The PDK used here is IHP SG13G2 with a modified .lib file: the timing, capacitance and power values were changed, while the .lef, .gds and wire RC files are unchanged. All results below are for the modified .lib, and differ from what the original PDK gives.

`src/rtl/swt16_pkg.sv`:
```
// Shared definitions for the swt16 boot loader: FSM state encoding and word framing.
package swt16_pkg;

    typedef enum logic [2:0] {
        LEN_LO,
        LEN_HI,
        DATA_LO,
        DATA_HI,
        CSUM_LO,
        CSUM_HI,
        RUN,
        ERROR
    } loader_state_e;

    localparam int BYTES_PER_WORD = 2;

endpackage

```
`src/rtl/byte_pair_assembler.sv`:
```
// Latches a low byte and presents {high, low} as a word during the high-byte transfer cycle.
module byte_pair_assembler
    import swt16_pkg::*;
(
    input  logic                        clock,
    input  logic                        reset,
    input  logic [7:0]                  data,
    input  logic                        take_lo,
    input  logic                        take_hi,
    output logic [8*BYTES_PER_WORD-1:0] word,
    output logic                        word_valid
);

    logic [7:0] lo_q;

    always_ff @(posedge clock or negedge reset) begin
        if (!reset) begin
            lo_q <= '0;
        end else if (take_lo) begin
            lo_q <= data;
        end
    end

    // Word is combinational so the FSM can act on the same edge as the high byte.
    assign word       = {data, lo_q};
    assign word_valid = take_hi;

endmodule

```
`src/rtl/pmem_loader.sv`:
```
// Boot loader: receives a length/data/checksum byte frame, writes pmem, and gates the core reset.
module pmem_loader
    import swt16_pkg::*;
#(
    parameter int PMEM_ADDR_WIDTH = 12,
    parameter int PMEM_WORD_WIDTH = 16,
    parameter int PMEM_NUM_WORDS  = 2048,
    parameter int PC_INCREMENT    = 2
) (
    input  logic                       clock,
    input  logic                       reset,
    input  logic [7:0]                 in_byte,
    input  logic                       in_byte_valid,
    output logic                       out_byte_ready,
    input  logic                       in_restart,
    output logic                       out_pmem_wr_en,
    output logic [PMEM_ADDR_WIDTH-1:0] out_pmem_wr_addr,
    output logic [PMEM_WORD_WIDTH-1:0] out_pmem_wr_word,
    output logic                       out_core_reset,
    output logic                       out_done,
    output logic                       out_error,
    output loader_state_e              dbg_state
);

    localparam int IDX_W  = $clog2(PMEM_NUM_WORDS) + 1;
    localparam int WORD_W = 8 * BYTES_PER_WORD;
    localparam logic [WORD_W-1:0] MAX_LEN = WORD_W'(PMEM_NUM_WORDS);

    loader_state_e      state;
    logic [WORD_W-1:0]  len_q;
    logic [IDX_W-1:0]   index;
    logic [IDX_W-1:0]   index_next;
    logic [WORD_W-1:0]  acc;
    logic [31:0]        addr_full;

    logic               xfer;
    logic               take_lo;
    logic               take_hi;
    logic [WORD_W-1:0]  pair_word;
    logic               pair_valid;

    // Valid/ready: a byte moves on a rising edge where in_byte_valid && out_byte_ready.
    // Ready is a pure decode of the state register: high in every receive state.
    assign out_byte_ready = (state != RUN) && (state != ERROR);
    assign xfer           = in_byte_valid && out_byte_ready;
    assign take_lo        = xfer && (state == LEN_LO || state == DATA_LO || state == CSUM_LO);
    assign take_hi        = xfer && (state == LEN_HI || state == DATA_HI || state == CSUM_HI);
    assign index_next     = index + IDX_W'(1);
    assign addr_full      = 32'(index) * 32'(PC_INCREMENT);
    assign dbg_state      = state;

    byte_pair_assembler u_pair (
        .clock      (clock),
        .reset      (reset),
        .data       (in_byte),
        .take_lo    (take_lo),
        .take_hi    (take_hi),
        .word       (pair_word),
        .word_valid (pair_valid)
    );

    always_ff @(posedge clock or negedge reset) begin
        if (!reset) begin
            state            <= LEN_LO;
            len_q            <= '0;
            index            <= '0;
            acc              <= '0;
            out_pmem_wr_en   <= 1'b0;
            out_pmem_wr_addr <= '0;
            out_pmem_wr_word <= '0;
            out_core_reset   <= 1'b0;
            out_done         <= 1'b0;
            out_error        <= 1'b0;
        end else begin
            out_pmem_wr_en <= 1'b0;
            case (state)
                LEN_LO: if (xfer) state <= LEN_HI;
                LEN_HI: begin
                    if (pair_valid) begin
                        len_q <= pair_word;
                        index <= '0;
                        acc   <= '0;
                        if (pair_word > MAX_LEN) begin
                            state     <= ERROR;
                            out_error <= 1'b1;
                        end else if (pair_word == '0) begin
                            state <= CSUM_LO;
                        end else begin
                            state <= DATA_LO;
                        end
                    end
                end
                DATA_LO: if (xfer) state <= DATA_HI;
                DATA_HI: begin
                    if (pair_valid) begin
                        out_pmem_wr_en   <= 1'b1;
                        out_pmem_wr_word <= pair_word;
                        out_pmem_wr_addr <= PMEM_ADDR_WIDTH'(addr_full);
                        acc              <= acc ^ pair_word;
                        index            <= index_next;
                        state            <= (WORD_W'(index_next) == len_q) ? CSUM_LO : DATA_LO;
                    end
                end
                CSUM_LO: if (xfer) state <= CSUM_HI;
                CSUM_HI: begin
                    if (pair_valid) begin
                        if (pair_word == acc) begin
                            state          <= RUN;
                            out_core_reset <= 1'b1;
                            out_done       <= 1'b1;
                        end else begin
                            state     <= ERROR;
                            out_error <= 1'b1;
                        end
                    end
                end
                RUN: begin
                    if (in_restart) begin
                        state          <= LEN_LO;
                        out_core_reset <= 1'b0;
                        out_done       <= 1'b0;
                    end
                end
                ERROR: begin
                    if (in_restart) begin
                        state     <= LEN_LO;
                        out_error <= 1'b0;
                    end
                end
                default: state <= LEN_LO;
            endcase
        end
    end

endmodule
```
`config.mk`:
```
export PLATFORM = ihp-sg13g2
export DESIGN_NAME = pmem_loader
export DESIGN_NICKNAME = d
export VERILOG_FILES = /design/src/rtl/swt16_pkg.sv /design/src/rtl/byte_pair_assembler.sv /design/src/rtl/pmem_loader.sv
export SDC_FILE = /design/constraint.sdc
export NUM_CORES = 1
export LEC_CHECK = 0
export ABC_AREA = 1
export BUFFER_PORTS_ARGS = -buffer_cell sg13g2_buf_2
export CORE_ASPECT_RATIO = 1.25
export CORE_MARGIN = 30
export CORE_UTILIZATION = 35
export DETAILED_ROUTE_END_ITERATION = 8
export HOLD_SLACK_MARGIN = 0.06
export LIB_FILES = /design/modified/sg13g2_stdcell_typ_1p20V_25C.lib
export PLACE_DENSITY = 0.49
export SLEW_MARGIN = 5
export SYNTH_ARGS = -nofsm -noshare
export SYNTH_HDL_FRONTEND = slang
export SYNTH_SLANG_ARGS = --single-unit
```
`constraint.sdc`:
```
create_clock -name clock -period 3.08 [get_ports clock]
set_input_delay 0.616 -clock clock [delete_from_list [all_inputs] [get_ports clock]]
set_output_delay 0.616 -clock clock [all_outputs]
set_load 0.1 [all_outputs]
```
`ihp-sg13g2_excerpts/config.mk`:
```
# From ihp-sg13g2/config.mk (excerpt)
# The design's config.mk overrides what is set with ?=.
export DONT_USE_CELLS += \
sg13g2_lgcp_1 \
sg13g2_sighold \
sg13g2_slgcp_1 \
sg13g2_dfrbp_2
export IO_PLACER_V ?= Metal2
export IO_PLACER_H ?= Metal3
export MIN_ROUTING_LAYER    ?= Metal2
export MAX_ROUTING_LAYER    ?= Metal5
```
`ihp-sg13g2_excerpts/tech.lef`:
```
# From ihp-sg13g2/lef/sg13g2_tech.lef (excerpt)
LAYER Metal2
  TYPE ROUTING ;
  DIRECTION VERTICAL ;
  PITCH 0.48 ;
  WIDTH 0.20 ;
END Metal2
LAYER Metal3
  TYPE ROUTING ;
  DIRECTION HORIZONTAL ;
  PITCH 0.42 ;
  WIDTH 0.20 ;
END Metal3
LAYER Metal4
  TYPE ROUTING ;
  DIRECTION VERTICAL ;
  PITCH 0.48 ;
  WIDTH 0.20 ;
END Metal4
LAYER Metal5
  TYPE ROUTING ;
  DIRECTION HORIZONTAL ;
  PITCH 0.42 ;
  WIDTH 0.20 ;
END Metal5
# From ihp-sg13g2/lef/sg13g2_stdcell.lef (excerpt)
SITE CoreSite
  CLASS CORE ;
  SIZE 0.48 BY 3.78 ;
END CoreSite
```
`ihp-sg13g2_excerpts/setRC.tcl`:
```
# From ihp-sg13g2/setRC.tcl (excerpt)
# Resistance in kohm and capacitance in pF, per um of wire. Final timing uses extracted values instead.
set_layer_rc -layer Metal2 -resistance 2.53519E-03 -capacitance 1.69121E-04
set_layer_rc -layer Metal3 -resistance 1.54329E-03 -capacitance 1.82832E-04
set_layer_rc -layer Metal4 -resistance 6.31424E-04 -capacitance 1.66454E-04
set_layer_rc -layer Metal5 -resistance 6.84051E-04 -capacitance 8.57431E-05
set_wire_rc -signal -resistance 2.07259E-03 -capacitance 1.73072E-04
set_wire_rc -clock -resistance 2.48603E-03 -capacitance 1.44812E-04
```
`ihp-sg13g2_excerpts/modified/cells.lib`:
```
/* modified .lib (not the original values) */
/* An excerpt, not the whole library; the values are the modified ones that the flow read. Cells:
   for some kinds of gate, the type with the most instances after synthesis of run 1. It also covers
   part of the worst setup path after layout of run 1. Some of that path's arcs have their delay
   table, with only the index points near the path's slews and loads. Further tables are examples,
   with their first few index points only. Other cells, attributes and tables are omitted. */
/* /design/modified/sg13g2_stdcell_typ_1p20V_25C.lib (modified) */
library (sg13g2_stdcell_typ_1p20V_25C) {
  delay_model : table_lookup;
  capacitive_load_unit (1,pf);
  leakage_power_unit : "1pW";
  time_unit : "1ns";
  voltage_unit : "1V";
  nom_voltage : 1.2;
  power_lut_template (POWER_7x7ds1) {
    variable_1 : input_transition_time;
    variable_2 : total_output_net_capacitance;
  }
  lu_table_template (TIMING_DELAY_7x7ds1) {
    variable_1 : input_net_transition;
    variable_2 : total_output_net_capacitance;
  }
  power_lut_template (passive_POWER_7x1ds1) {
    variable_1 : input_transition_time;
  }
  cell (sg13g2_a21oi_1) {
    area : 9.072;
    cell_leakage_power : 146.531;
    pin (Y) {
      direction : "output";
      function : "!((A1*A2)+B1)";
      max_capacitance : 0.3;
      timing () {
        related_pin : "A1";
        timing_sense : negative_unate;
        timing_type : combinational;
        cell_rise (TIMING_DELAY_7x7ds1) {
          index_1 ("0.0186, 0.0966");
          index_2 ("0.001, 0.0234");
          values ( \
            "0.03659, 0.139388", \
            "0.0566653, 0.164706" \
          );
        }
      }
      internal_power () {
        related_pin : "B1";
        rise_power (POWER_7x7ds1) {
          index_1 ("0.0186, 0.0966");
          index_2 ("0.001, 0.0234, 0.039");
          values ( \
            "0.00178587, 0.00214219, 0.00210932", \
            "0.00173854, 0.00194401, 0.00198226" \
          );
        }
      }
    }
    pin (A1) {
      direction : "input";
      capacitance : 0.00274267;
    }
    pin (A2) {
      direction : "input";
      capacitance : 0.00277504;
    }
    pin (B1) {
      direction : "input";
      capacitance : 0.00261924;
    }
  }
  cell (sg13g2_and2_1) {
    area : 9.072;
    cell_leakage_power : 218.8;
    pin (X) {
      direction : "output";
      function : "(A*B)";
      max_capacitance : 0.3;
      timing () {
        related_pin : "A";
        timing_sense : positive_unate;
        timing_type : combinational;
        cell_rise (TIMING_DELAY_7x7ds1) {
          index_1 ("0.0186, 0.0966");
          index_2 ("0.001, 0.0234");
          values ( \
            "0.0470712, 0.0959082", \
            "0.0699259, 0.119454" \
          );
        }
      }
    }
    pin (A) {
      direction : "input";
      capacitance : 0.00233916;
    }
    pin (B) {
      direction : "input";
      capacitance : 0.00233323;
    }
  }
  cell (sg13g2_buf_1) {
    area : 7.2576;
    cell_leakage_power : 123.555;
    pin (X) {
      direction : "output";
      function : "A";
      max_capacitance : 0.3;
    }
    pin (A) {
      direction : "input";
      capacitance : 0.00172018;
    }
  }
  cell (sg13g2_buf_2) {
    area : 9.072;
    pin (X) {
      direction : "output";
      function : "A";
      max_capacitance : 0.6;
      timing () {
        related_pin : "A";
        timing_sense : positive_unate;
        timing_type : combinational;
        cell_fall (TIMING_DELAY_7x7ds1) {
          index_1 ("0.0186, 0.0966, 0.174");
          index_2 ("0.078, 0.1296");
          values ( \
            "0.143512, 0.195818", \
            "0.177789, 0.230063", \
            "0.201368, 0.253632" \
          );
        }
      }
    }
    pin (A) {
      direction : "input";
      capacitance : 0.00199064;
    }
  }
  cell (sg13g2_dfrbpq_1) {
    area : 48.9888;
    cell_leakage_power : 709.617;
    pin (Q) {
      direction : "output";
      function : "IQ";
      max_capacitance : 0.3;
      timing () {
        related_pin : "CLK";
        timing_sense : non_unate;
        timing_type : rising_edge;
        cell_rise (TIMING_DELAY_7x7ds1) {
          index_1 ("0.0186, 0.0966");
          index_2 ("0.0234, 0.039");
          values ( \
            "0.225987, 0.270169", \
            "0.264896, 0.309197" \
          );
        }
      }
    }
    pin (CLK) {
      direction : "input";
      capacitance : 0.00268659;
      internal_power () {
        rise_power (passive_POWER_7x1ds1) {
          index_1 ("0.0186, 0.0966, 0.174");
          values ( \
            "0.0134771, 0.0130058, 0.013038" \
          );
        }
      }
    }
    pin (D) {
      direction : "input";
      capacitance : 0.00137703;
    }
    pin (RESET_B) {
      direction : "input";
      capacitance : 0.00493406;
    }
    ff (IQ,IQN) {
      clear : "RESET_B'";
      clocked_on : "CLK";
      next_state : "D";
    }
  }
  cell (sg13g2_inv_1) {
    area : 5.4432;
    cell_leakage_power : 136.087;
    pin (Y) {
      direction : "output";
      function : "!(A)";
      max_capacitance : 0.3;
      timing () {
        related_pin : "A";
        timing_sense : negative_unate;
        timing_type : combinational;
        cell_fall (TIMING_DELAY_7x7ds1) {
          index_1 ("0.0186, 0.0966, 0.174");
          index_2 ("0.001, 0.0234");
          values ( \
            "0.0171001, 0.0620475", \
            "0.0341284, 0.101351", \
            "0.0433498, 0.13063" \
          );
        }
      }
    }
    pin (A) {
      direction : "input";
      capacitance : 0.00263805;
    }
  }
  cell (sg13g2_nand2_1) {
    area : 7.2576;
    cell_leakage_power : 97.4947;
    pin (Y) {
      direction : "output";
      function : "!(A*B)";
      max_capacitance : 0.3;
      timing () {
        related_pin : "A";
        timing_sense : negative_unate;
        timing_type : combinational;
        cell_rise (TIMING_DELAY_7x7ds1) {
          index_1 ("0.0186, 0.0966, 0.174");
          index_2 ("0.001, 0.0234");
          values ( \
            "0.0213549, 0.0816487", \
            "0.0410833, 0.121742", \
            "0.0509285, 0.15351" \
          );
        }
      }
    }
    pin (A) {
      direction : "input";
      capacitance : 0.00216445;
    }
    pin (B) {
      direction : "input";
      capacitance : 0.00223359;
    }
  }
  cell (sg13g2_nor2_1) {
    area : 7.2576;
    cell_leakage_power : 132.678;
    pin (Y) {
      direction : "output";
      function : "!(A+B)";
      max_capacitance : 0.3;
      timing () {
        related_pin : "B";
        timing_sense : negative_unate;
        timing_type : combinational;
        cell_rise (TIMING_DELAY_7x7ds1) {
          index_1 ("0.0186, 0.0966");
          index_2 ("0.001, 0.0234, 0.039");
          values ( \
            "0.0287094, 0.135986, 0.208961", \
            "0.0472378, 0.164582, 0.237639" \
          );
        }
      }
      internal_power () {
        related_pin : "B";
        rise_power (POWER_7x7ds1) {
          index_1 ("0.0186, 0.0966");
          index_2 ("0.001, 0.0234, 0.039");
          values ( \
            "0.00156733, 0.00186049, 0.00186224", \
            "0.0015088, 0.00168276, 0.00170768" \
          );
        }
      }
    }
    pin (A) {
      direction : "input";
      capacitance : 0.00228051;
    }
    pin (B) {
      direction : "input";
      capacitance : 0.00218929;
    }
  }
  cell (sg13g2_o21ai_1) {
    area : 9.072;
    cell_leakage_power : 145.636;
    pin (Y) {
      direction : "output";
      function : "!((A1+A2)*B1)";
      max_capacitance : 0.3;
      timing () {
        related_pin : "A1";
        timing_sense : negative_unate;
        timing_type : combinational;
        cell_rise (TIMING_DELAY_7x7ds1) {
          index_1 ("0.0186, 0.0966, 0.174");
          index_2 ("0.001, 0.0234");
          values ( \
            "0.0621626, 0.207973", \
            "0.0886739, 0.23811", \
            "0.105912, 0.263901" \
          );
        }
      }
    }
    pin (A1) {
      direction : "input";
      capacitance : 0.00256238;
    }
    pin (A2) {
      direction : "input";
      capacitance : 0.00253886;
    }
    pin (B1) {
      direction : "input";
      capacitance : 0.00243932;
    }
  }
  cell (sg13g2_tielo) {
    area : 7.2576;
    cell_leakage_power : 122.059;
    pin (L_LO) {
      direction : "output";
      function : "0";
    }
  }
  cell (sg13g2_xor2_1) {
    area : 14.5152;
    cell_leakage_power : 373.33;
    pin (X) {
      direction : "output";
      function : "(A^B)";
      max_capacitance : 0.3;
      timing () {
        related_pin : "A";
        timing_sense : non_unate;
        timing_type : combinational;
        cell_rise (TIMING_DELAY_7x7ds1) {
          index_1 ("0.0186, 0.0966, 0.174");
          index_2 ("0.001, 0.0234");
          values ( \
            "0.0622498, 0.202107", \
            "0.09258, 0.237193", \
            "0.111141, 0.266728" \
          );
        }
      }
    }
    pin (A) {
      direction : "input";
      capacitance : 0.00528565;
    }
    pin (B) {
      direction : "input";
      capacitance : 0.00472476;
    }
  }
}
```
Results with the modified .lib:
Cells and area after synthesis of run 1, for the excerpt's cell types:

Instances and area
* nor2_1: count 109, area of all instances 791.1 µm²
* dfrbpq_1: count 85, area of all instances 4164.0 µm²
* inv_1: count 66, area of all instances 359.3 µm²
* a21oi_1: count 60, area of all instances 544.3 µm²
* nand2_1: count 35, area of all instances 254.0 µm²
* o21ai_1: count 29, area of all instances 263.1 µm²
* buf_1: count 17, area of all instances 123.4 µm²
* xor2_1: count 16, area of all instances 232.2 µm²
* and2_1: count 2, area of all instances 18.1 µm²
* tielo: count 1, area of all instances 7.3 µm²
* other types (14): count 60, area of all instances 649.6 µm²
* all cells: count 480, area of all instances 7406.4 µm²

Cell delays on the worst setup path of the routed design of run 1:

Extracted parasitics: loads include the wires, and delays are computed at the effective capacitance, not at the whole load.

* path type: flip-flop to output port
* clock arrival at the launching flip-flop: 0.2329 ns

Arc by arc
* dfrbpq_1: pins CLK->Q, edge in and out rise->rise, input wire delay 0.0000 ns, input transition 0.0235 ns, load capacitance 0.0275 pF, cell delay 0.2398 ns, output arrival 0.4728 ns
* inv_1: pins A->Y, edge in and out rise->fall, input wire delay 0.0004 ns, input transition 0.1197 ns, load capacitance 0.0133 pF, cell delay 0.0771 ns, output arrival 0.5503 ns
* nor2_1: pins B->Y, edge in and out fall->rise, input wire delay 0.0000 ns, input transition 0.0573 ns, load capacitance 0.0205 pF, cell delay 0.1355 ns, output arrival 0.6859 ns
* inv_1: pins A->Y, edge in and out rise->fall, input wire delay 0.0002 ns, input transition 0.1494 ns, load capacitance 0.0077 pF, cell delay 0.0646 ns, output arrival 0.7507 ns
* buf_2: pins A->X, edge in and out fall->fall, input wire delay 0.0000 ns, input transition 0.0448 ns, load capacitance 0.1036 pF, cell delay 0.1792 ns, output arrival 0.9300 ns

* data arrival time: 0.9323 ns
* data required time: 2.4640 ns
* setup slack: 1.5317 ns

Results with the modified .lib:
==> summary.md, run 1 <==
| Metric | Value |
|---|---|
| CTS Sinks | `85` |
| Dominant cell by count in the synthesized netlist | `nor2_1` |
| Mux cell area share after synthesis | `0` |
| Clock power share | `0.242` |
| Number of antenna diodes | `0` |
| Mapped Area | `7410 um2` |
| Setup CP Type | `register to output pin` |
| I/O pin total | `48` |
| Num rows | `42` |
| Pins Over Slew Limit | `0` |
| Top_reg_cell synth | `dfrbpq_1` |
| Core outline area | `20600 um2` |
| Bufs on Longest Clock Path | `2` |
| Critical Path Fanout Max | `6` |
| Post-synth top area share | `0.562` |
| Final min period | `1.55 ns` |
| Final WL | `14.4 mm` |
| Pins over their fanout limit | `1` |
| Clk slew on worst S/H paths | `around 0.02 ns` |
| Dpl ws | `1.42 ns` |
| Largest net degree at the start of global routing | `17` |
| Fin nets | `574` |
| Synth top cells by count | `nor2_1 (109), dfrbpq_1 (85), inv_1 (66)` |
| Comb power frac | `0.276` |
| Global-route wire length before repair | `22.7 mm` |
| Final period util | `0.503` |
| XOR/XNOR Fraction of Synth Area | `0.0333` |
| IO Port Bufs | `46` |
| Seq cells post-synth | `85` |
| ANT nets after route | `0` |
| Actual slew at the worst max-slew pin | `around 0.23 ns` |
| CTS Hold Buffers Added | `0` |
| Die Wd | `190 um` |
| Post CTS Setup Buffer Count | `0` |
| Startpoint types | `register` |
| Drt first pass iters | `4` |
| Total CTS buffers | `17` |
| Total global-route track usage | `0.0481` |
| Fillers | `1305` |
| Switching power of the nets | `1.72 mW` |
| Peak VDD IR | `5.07 mV` |
| GRT overflow | `0` |
| Leak | `1540 nW` |
| Max-slew headroom | `0.908` |
| Setup TNS | `0 ns` |
| Crit end category | `output pin` |
| Post-Syn Instances | `480` |
| CTS H-tree lvls | `4` |
| Clock tree from TritonCTS | `done` |
| Flop pwr share | `0.482` |
| Sw frac | `0.291` |
| Worst-skew pair later-pin latency | `0.24 ns` |
| Vias in the first global route | `3522` |
| Avg WL per Cell | `25.2 um` |
| Arrival time worst endpoint | `0.93 ns` |
| Initial drt markers | `approximately 110` |
| Synth warn | `1` |
| Final RePlAce weighted congestion | `0.514` |
| Simple-Gate Fraction of Synth Area | `0.220` |
| Die height | `223 um` |
| Max Fclk | `646 MHz` |
| Pint | `between 4 and 5 mW` |
| Initial antenna violation count | `0` |
| Placed Area | `7930 um2` |
| Setup ws final | `between 1.5 and 2 ns` |
| Die area | `42300 um2` |
| Max-Cap Viols | `0` |
| DPL Wire Length | `11.4 mm` |
| Complex-gate fraction of the synthesized area | `0.115` |
| Cell variety after synth | `24` |
| Root buffer cell | `buf_8` |
| Starting Density | `0.360` |
| Clock Skew | `between 0.004 and 0.005 ns` |
| Proportion of layout cells with a drive suffix above 1 | `0.152` |
| Top cells by area, synth | `dfrbpq_1 (56%), nor2_1 (11%), a21oi_1 (7.3%)` |
| Area Growth Syn to Fin | `19.4%` |
| CP Data Required Time | `2.46 ns` |
| Power Dens Cells | `668 nW/um2` |
| Largest family of logic cells by synthesized area | `simple AND/OR/NAND/NOR gates` |
| Post-synthesis sequential area ratio | `0.562` |
| Status | `finished, violations left` |
| # Taps | `0` |
| Hold Path Class | `register to register` |
| Via count | `3348` |
| Final instance area | `8840 um2` |
| Syn Nets | `492` |
| Final Hold Fails | `0` |
| # setup viols final | `0` |
| Residual DRC count | `0` |
| Avg Inst Size Synth | `15.4 um2` |
| Failing checks | `fanout limit` |
| Via density | `around 6` |
| Top cell type by total area after synthesis | `dfrbpq_1` |
| CTS resizes | `0` |
| RSZ-0062 raised after global routing | `no` |
-- registers in the layout, summed over array words and instances (netlist names) --
register          count
len_q                16
out_pmem_wr_en        1
out_pmem_wr_addr     11
acc                  16
index                12
out_done              1
u_pair.lo_q           8
dbg_state             3
out_error             1
out_pmem_wr_word     16
-- cells in the final DEF, fill, tap and decap left out, types with 6 or more instances in the layout --
cell type  count
nor2b_1       11
inv_1         66
buf_4         11
nor2_1       109
dfrbpq_1      85
buf_2         46
nor4_1         6
nor3_1        16
a21oi_1       60
buf_1         35
buf_16        16
xor2_1        16
o21ai_1       29
nand2_1       35
-- kinds of logic (layout without fill, tap and decap cells) --
group                     Yosys count  after routing
AOI/OAI and AO/OA                  92             92
DFF                                85             85
buffers and inverters              84            175
xor gates and xnor gates           17             17
and+or+nand+nor                   201            201
other                               1              1
-- critical path, stage by stage, from the launching register on --
cell and delay, ns:
dfrbpq_1 0.24, inv_1 0.08, nor2_1 0.14, inv_1 0.06, buf_2 0.18
-- per-stage QoR --
step,instances,hold slack (ns),total power [mW],utilization
floorplan,480,0.258,4.07,-
global placement,543,0.264,4.50,0.385
detailed placement,543,0.267,4.51,0.385
CTS,571,0.277,5.96,0.430
global route,571,0.288,6.18,0.430
finish,571,0.274,5.90,0.430
-- area by class of cell --
type,instances,area [um2],share of cell area
clock buffers,28,909,0.103
inverters,66,359,0.0406
multi-input cells,310,2730,0.309
flip-flops and latches,85,4160,0.471
tie cells,1,7.26,0.000821
repair buffers,81,671,0.0759
-- power by group through the flow --
stage | logic, mW | registers, mW | clock network, mW
2_1_floorplan | 0.595 | 3.47 | 0
3_3_place_gp | 1.64 | 2.86 | 0
3_5_place_dp | 1.65 | 2.87 | 0
4_1_cts | 1.66 | 2.86 | 1.45
5_1_grt | 1.78 | 2.89 | 1.50
6_report | 1.63 | 2.85 | 1.43
-- path summary, 6_finish.rpt --
path / start / end / slack, ns / cells past startpoint
max in group asynchronous: reset / out_pmem_wr_addr[3] / 1.69 / 5
worst min-delay path: out_done / out_done / 0.27 / 2
worst min register to register: out_done / out_done / 0.27 / 2
min in group asynchronous: reset / u_pair.lo_q[4] / 0.61 / 1
worst max-delay path: dbg_state[2] / out_byte_ready / 1.53 / 4
worst max register to register: index[0] / dbg_state[1] / 1.70 / 13
-- metal layers --
metal | up-vias | wire length, um | track usage
Metal5 | - | 0 | 0
Metal1 | 1777 | - | -
Metal2 | 1535 | 7600 | 0.116
Metal4 | 0 | 198 | 0
Metal3 | 36 | 6600 | 0.0803
(Power assumes the default switching activity.)
==> run 2: changes to the inputs <==
--- a/config.mk
+++ b/config.mk
@@ -13,7 +13,7 @@
 export DETAILED_ROUTE_END_ITERATION = 8
 export HOLD_SLACK_MARGIN = 0.06
 export LIB_FILES = /design/modified/sg13g2_stdcell_typ_1p20V_25C.lib
-export PLACE_DENSITY = 0.49
+export PLACE_DENSITY = 0.51
 export SLEW_MARGIN = 5
 export SYNTH_ARGS = -nofsm -noshare
 export SYNTH_HDL_FRONTEND = slang
==> constraint.sdc (replaced) <==
create_clock -name clock -period 1.3 [get_ports clock]
set_input_delay 0.26 -clock clock [delete_from_list [all_inputs] [get_ports clock]]
set_output_delay 0.26 -clock clock [all_outputs]
set_load 0.1 [all_outputs]
Results with the modified .lib:
==> summary.md, run 2 (synthesized netlist as in run 1, its figures left out) <==
| Metric | Value |
|---|---|
| Peak VDD IR | `~18 mV` |
| Reg-to-reg slack, setup | `0.07 ns` |
| Metal3 WL post-DR | `6.62 mm` |
| Pins Over Slew Limit | `0` |
| Largest regs | `acc (16), len_q (16), out_pmem_wr_word (16)` |
| Drt first pass iters | `4` |
| I/O pin total | `48` |
| Setup ws final | `~0.073 ns` |
| Residual DRC count | `0` |
| DPL Wire Length | `11.4 mm` |
| Number of antenna diodes | `0` |
| Max-Cap Viols | `0` |
| Crit path max-delay cell type | `dfrbpq_1` |
| Arrival time worst endpoint | `1.34 ns` |
| # Taps | `0` |
| Pint | `9.96 mW` |
| Avg WL per Cell | `24.5 um` |
| Total CTS buffers | `17` |
| Critical Path Fanout Max | `3` |
| Flop pwr share | `0.479` |
| Failing checks | `fanout limit` |
| Critical path buffer and inverter count | `2` |
| WHS | `between 0.2 and 0.25 ns` |
| Levels on crit path | `17` |
| RR Startpoint | `index[2]` |
| Global-route wire length before repair | `22.5 mm` |
| Final period util | `0.944` |
| Bufs on Longest Clock Path | `2` |
| Most common cell after layout, fill and taps aside | `nor2_1` |
| Commonest non-fill, non-tap cells in the layout | `nor2_1 (109), dfrbpq_1 (85), inv_1 (66)` |
| Largest net degree at the start of global routing | `17` |
| Core outline area | `20600 um2` |
| Clock power share | `0.240` |
| Via density | `between 5 and 6` |
| Sw frac | `0.291` |
| Switching power of the nets | `~4.1 mW` |
| Fillers | `1266` |
| Clock Skew | `0.00685 ns` |
| Die Wd | `~190 um` |
| Crit-path cells | `inv_1 > buf_1 > nor2_1 > nor2_1 > nor2_1 > nor2b_1 > nor2_1 > nand2_1 > nor2_1 > nand2_1 > nor2_1 > nand2_1 > nor2b_2 > nand3_1 > nor3_2 > nor2b_1 > nor2_2` |
| Initial antenna violation count | `0` |
| Root buffer cell | `buf_8` |
| GRT overflow | `0` |
| Via count | `between 3000 and 4000` |
| Starting Density | `0.360` |
| Dpl ws | `0.00628 ns` |
| IO Port Bufs | `46` |
| Clk slew on worst S/H paths | `around 0.020 ns` |
| Die area | `42300 um2` |
| RSZ-0062 raised after global routing | `yes` |
| Area Growth Syn to Fin | `21.6%` |
| Worst-skew pair later-pin latency | `0.24 ns` |
| Die height | `~220 um` |
| Worst path max stage delay | `0.18 ns` |
| CP endpoint | `dbg_state[2]` |
| Vias in the first global route | `3517` |
| CTS Sinks | `85` |
| Design Power | `~14 mW` |
| Crit end category | `register` |
| Max Fclk | `815 MHz` |
| Setup TNS | `0 ns` |
| Final RePlAce weighted congestion | `between 0.5 and 0.6` |
| Startpoint types | `register` |
| Actual slew at the worst max-slew pin | `roughly 0.25 ns` |
| CP delay by family, top | `simple AND/OR/NAND/NOR gates` |
| Metal4 routed WL | `about 45 um` |
| Status | `finished, violations left` |
| Proportion of layout cells with a drive suffix above 1 | `0.166` |
| CP most frequent cell | `nor2_1` |
| # setup viols final | `0` |
| Num rows | `42` |
| Hold Path Class | `input pin to register` |
| Final min period | `~1.2 ns` |
| ANT nets after route | `0` |
| Clock tree from TritonCTS | `done` |
| Setup CP Type | `register to register` |
| Final Hold Fails | `0` |
| Reg2reg end | `dbg_state[2]` |
| Pins over their fanout limit | `1` |
| CP Data Required Time | `1.41 ns` |
| Total global-route track usage | `0.0477` |
| Fin nets | `593` |
| CP Launch Point | `index[2]` |
| Leak | `around 1500 nW` |
| Comb power frac | `0.281` |
| Max-slew headroom | `0.899` |
| Final WL | `14.5 mm` |
| Initial drt markers | `110` |
| Power Dens Cells | `roughly 1600 nW/um2` |
| Wl on Metal2 | `7.80 mm` |
| Reg2Reg Depth | `17` |
| CTS H-tree lvls | `4` |
-- run 2: changes by cell type in the layout (fill, tap and decap cells not counted), sizes merged --
cell	before	now
buf	109	128
-- run 2: area by class of cell --
type                            instances  area [um2]  share of cell area
Sequential cell                        85        4160               0.462
Tie cell                                1        7.26            0.000806
Multi-Input combinational cell        310        2740               0.304
Clock buffer                           28         909               0.101
Timing Repair Buffer                  100         826              0.0917
Inverter                               66         359              0.0399
-- run 2: power groups by stage --
stage / sequential [mW] / clock, mW / combinational [mW]
6_report: 6.73 / 3.38 / 3.95
4_1_cts: 6.75 / 3.43 / 4.00
3_5_place_dp: 6.77 / 0 / 3.98
3_3_place_gp: 6.76 / 0 / 3.96
5_1_grt: 6.84 / 3.54 / 4.33
2_1_floorplan: 8.23 / 0 / 1.41
-- run 2: what timing repair did --
| action | 4_1_cts | 5_1_grt |
|---|---|---|
| setup buffers | 0 | 1 |
| setup endpoints to repair | 0 | 9 |
| hold buffers | 0 | 0 |
| gates resized for setup | 0 | 3 |
| endpoints found under the hold margin | 0 | 0 |
-- run 2: how the worst min path moves through the flow --
stage	from	end	slack (ns)	cells after the start
2_1_floorplan	len_q[12]	len_q[12]	0.26	2
3_3_place_gp	out_done	out_done	0.26	2
3_5_place_dp	out_pmem_wr_addr[1]	out_pmem_wr_addr[1]	0.27	2
4_1_cts	in_byte_valid	out_done	0.19	3
5_1_grt	in_byte_valid	dbg_state[2]	0.19	3
6_report	in_byte_valid	dbg_state[2]	0.21	3
-- run 2: metrics by stage --
stage                util  cell area, um2  instances
floorplan               -            7410        480
global placement    0.393            8080        561
detailed placement  0.393            8080        561
CTS                 0.437            8980        589
global route        0.438            9000        590
finish              0.438            9000        590
-- run 2: worst reg2reg max path, stage by stage (launching register included) --
cell      delay (ns)
dfrbpq_1        0.18
inv_1           0.05
buf_1           0.08
nor2_1          0.10
nor2_1          0.05
nor2_1          0.06
nor2b_1         0.03
nor2_1          0.04
nand2_1         0.05
nor2_1          0.05
nand2_1         0.05
nor2_1          0.05
nand2_1         0.05
nor2b_2         0.05
nand3_1         0.08
nor3_2          0.06
nor2b_1         0.03
nor2_2          0.03
-- run 2: routing by layer --
metal	GRT usage	part of all wire	up-vias
Metal5	0	0	-
Metal4	0	0.0031	0
Metal3	0.0797	0.46	7
Metal2	0.115	0.54	1489
Metal1	-	-	1811
==> run 3: changes to the inputs <==
--- a/config.mk
+++ b/config.mk
@@ -8,7 +8,6 @@
 export ABC_AREA = 1
 export BUFFER_PORTS_ARGS = -buffer_cell sg13g2_buf_2
 export CORE_ASPECT_RATIO = 1.25
-export CORE_MARGIN = 30
 export CORE_UTILIZATION = 35
 export DETAILED_ROUTE_END_ITERATION = 8
 export HOLD_SLACK_MARGIN = 0.06
Results with the modified .lib:
==> summary.md, run 3 (synthesized netlist as in run 1, its figures left out) <==
| Metric | Value |
|---|---|
| Crit path max-delay cell type | `dfrbpq_1` |
| Hold Path Class | `input pin to register` |
| Most common cell after layout, fill and taps aside | `nor2_1` |
| Avg WL per Cell | `23.2 um` |
| DPL Wire Length | `10.8 mm` |
| Vias in the first global route | `~3600` |
| Starting Density | `0.360` |
| CP most frequent cell | `nor2_2` |
| Arrival time worst endpoint | `1.42 ns` |
| Reg2Reg Depth | `15` |
| Critical Path Fanout Max | `4` |
| Core outline area | `20600 um2` |
| CP delay by family, top | `simple AND/OR/NAND/NOR gates` |
| Drt first pass iters | `4` |
| Max-slew headroom | `0.914` |
| Final period util | `1.00` |
| Hold_sp | `in_byte_valid` |
| Die height | `a little under 200 um` |
| Final min period | `1.30 ns` |
| Hold depth | `3` |
| Failing checks | `fanout limit, setup timing` |
| Setup ws final | `-0.00114 ns` |
| I/O pin total | `48` |
| ANT nets after route | `0` |
| Worst-skew pair later-pin latency | `between 0.2 and 0.25 ns` |
| Post-Layout Cell Count | `599` |
| Max-Cap Viols | `0` |
| # Taps | `0` |
| DP Cell Count | `between 500 and 600` |
| IO Port Bufs | `46` |
| Proportion of layout cells with a drive suffix above 1 | `0.182` |
| Commonest non-fill, non-tap cells in the layout | `nor2_1 (101), dfrbpq_1 (85), inv_1 (66)` |
| Fin util | `0.443` |
| Fin nets | `602` |
| Worst path max stage delay | `0.19 ns` |
| Residual DRC count | `0` |
| Critical path buffer and inverter count | `2` |
| Pins Over Slew Limit | `0` |
| Peak VDD IR | `9.35 mV` |
| Largest net degree at the start of global routing | `17` |
| Die Wd | `165 um` |
| CTS Sinks | `85` |
| Setup CP Type | `register to register` |
| Area Growth Syn to Fin | `23.1%` |
| GRT overflow | `0` |
| Total global-route track usage | `0.0616` |
| Num rows | `between 40 and 50` |
| Status | `finished, violations left` |
| Reg2reg end | `dbg_state[2]` |
| Final WL | `13.9 mm` |
| CTS H-tree lvls | `4` |
| Clock tree from TritonCTS | `done` |
| RSZ-0062 raised after global routing | `yes` |
| Via density | `5.62` |
| Global-route wire length before repair | `22.7 mm` |
| Pins over their fanout limit | `1` |
| Root buffer cell | `buf_8` |
| Total CTS buffers | `17` |
| Crit-path cells | `nand2_2 > buf_1 > nor4_2 > nand2_2 > nor3_2 > nand2_2 > nor3_2 > nor2_2 > nor2_2 > nor2_2 > nor2_2 > inv_1 > nor3_2 > nor2b_1 > nor2_2` |
| Max Fclk | `~770 MHz` |
| Levels on crit path | `15` |
| CP Data Required Time | `~1.4 ns` |
| Initial drt markers | `121` |
| Die area | `32600 um2` |
| RR Startpoint | `index[0]` |
| Largest regs | `acc (16), len_q (16), out_pmem_wr_word (16)` |
| Bufs on Longest Clock Path | `2` |
| Power Dens Cells | `1540 nW/um2` |
| Crit end category | `register` |
| Final Hold Fails | `0` |
| Clk slew on worst S/H paths | `0.02 ns` |
| Startpoint types | `register` |
| Clock Skew | `roughly 0.0031 ns` |
| Number of antenna diodes | `0` |
| Initial antenna violation count | `0` |
| Actual slew at the worst max-slew pin | `approximately 0.22 ns` |
| Final RePlAce weighted congestion | `0.495` |
| Leak | `1510 nW` |
| # setup viols final | `1` |
| Hold path endpoint | `dbg_state[2]` |
| Via count | `3367` |
| Reg-to-reg slack, setup | `-0.001 ns` |
==> run 3: changes by cell type in the layout (fill, tap and decap cells not counted), sizes merged <==
cell	change
buf	+9
==> run 3: worst max path at each step <==
stage              endpoint          from  slack, ns
5_1_grt        dbg_state[2]      index[1]      -0.11
2_1_floorplan  dbg_state[0]  dbg_state[2]       0.02
3_5_place_dp   dbg_state[1]      index[0]       0.03
3_3_place_gp   dbg_state[1]      index[2]       0.05
6_report       dbg_state[2]      index[0]     -0.001
4_1_cts        dbg_state[2]      index[0]       0.01
==> run 3: layer usage <==
| metal | global-route usage | up-vias | wire length (um) |
|---|---|---|---|
| Metal1 | - | 1832 | - |
| Metal2 | 0.150 | 1521 | 7550 |
| Metal3 | 0.100 | 14 | 6320 |
| Metal4 | 0.000273 | 0 | 52 |
| Metal5 | 0 | - | 0 |
==> run 3: area by class of cell <==
cell class              count  area [um2]
repair buffers            109         891
multi-input cells         310        2780
fillers                  1281       11500
inverters                  66         359
tie cells                   1        7.26
flip-flops and latches     85        4160
clock buffers              28         909
==> run 3: stage by stage <==
| stage | setup WS, ns | hold WS, ns | power [mW] | cell area, um2 | TNS [ns] |
|---|---|---|---|---|---|
| 3_3_place_gp | 0.0548 | 0.260 | 10.7 | 8080 | 0 |
| 2_1_floorplan | 0.0183 | 0.258 | 9.64 | 7410 | 0 |
| 4_1_cts | 0.0148 | 0.195 | 14.2 | 8990 | 0 |
| 3_5_place_dp | 0.0281 | 0.268 | 10.7 | 8080 | 0 |
| 6_report | -0.00114 | 0.206 | 14.1 | 9110 | -0.00114 |
| 5_1_grt | -0.110 | 0.196 | 14.7 | 9110 | -0.257 |
==> run 3: repair_timing <==
| item | in CTS | in global routing |
|---|---|---|
| hold buffers | 0 | 0 |
| setup buffers | 0 | 9 |
| resized for setup | 0 | 16 |
| setup endpoints to repair | 0 | 2 |
==> run 3: worst min-delay path, stage by stage <==
cell and delay [ns]:
buf_2 0.07, nor2_1 0.05, nor2_2 0.03
==> run 3: power by group <==
group | total (mW) | internal, mW | switching [mW]
combinational | 3.97 | 1.07 | 2.90
clock | 3.39 | 2.62 | 0.773
sequential | 6.72 | 6.30 | 0.416
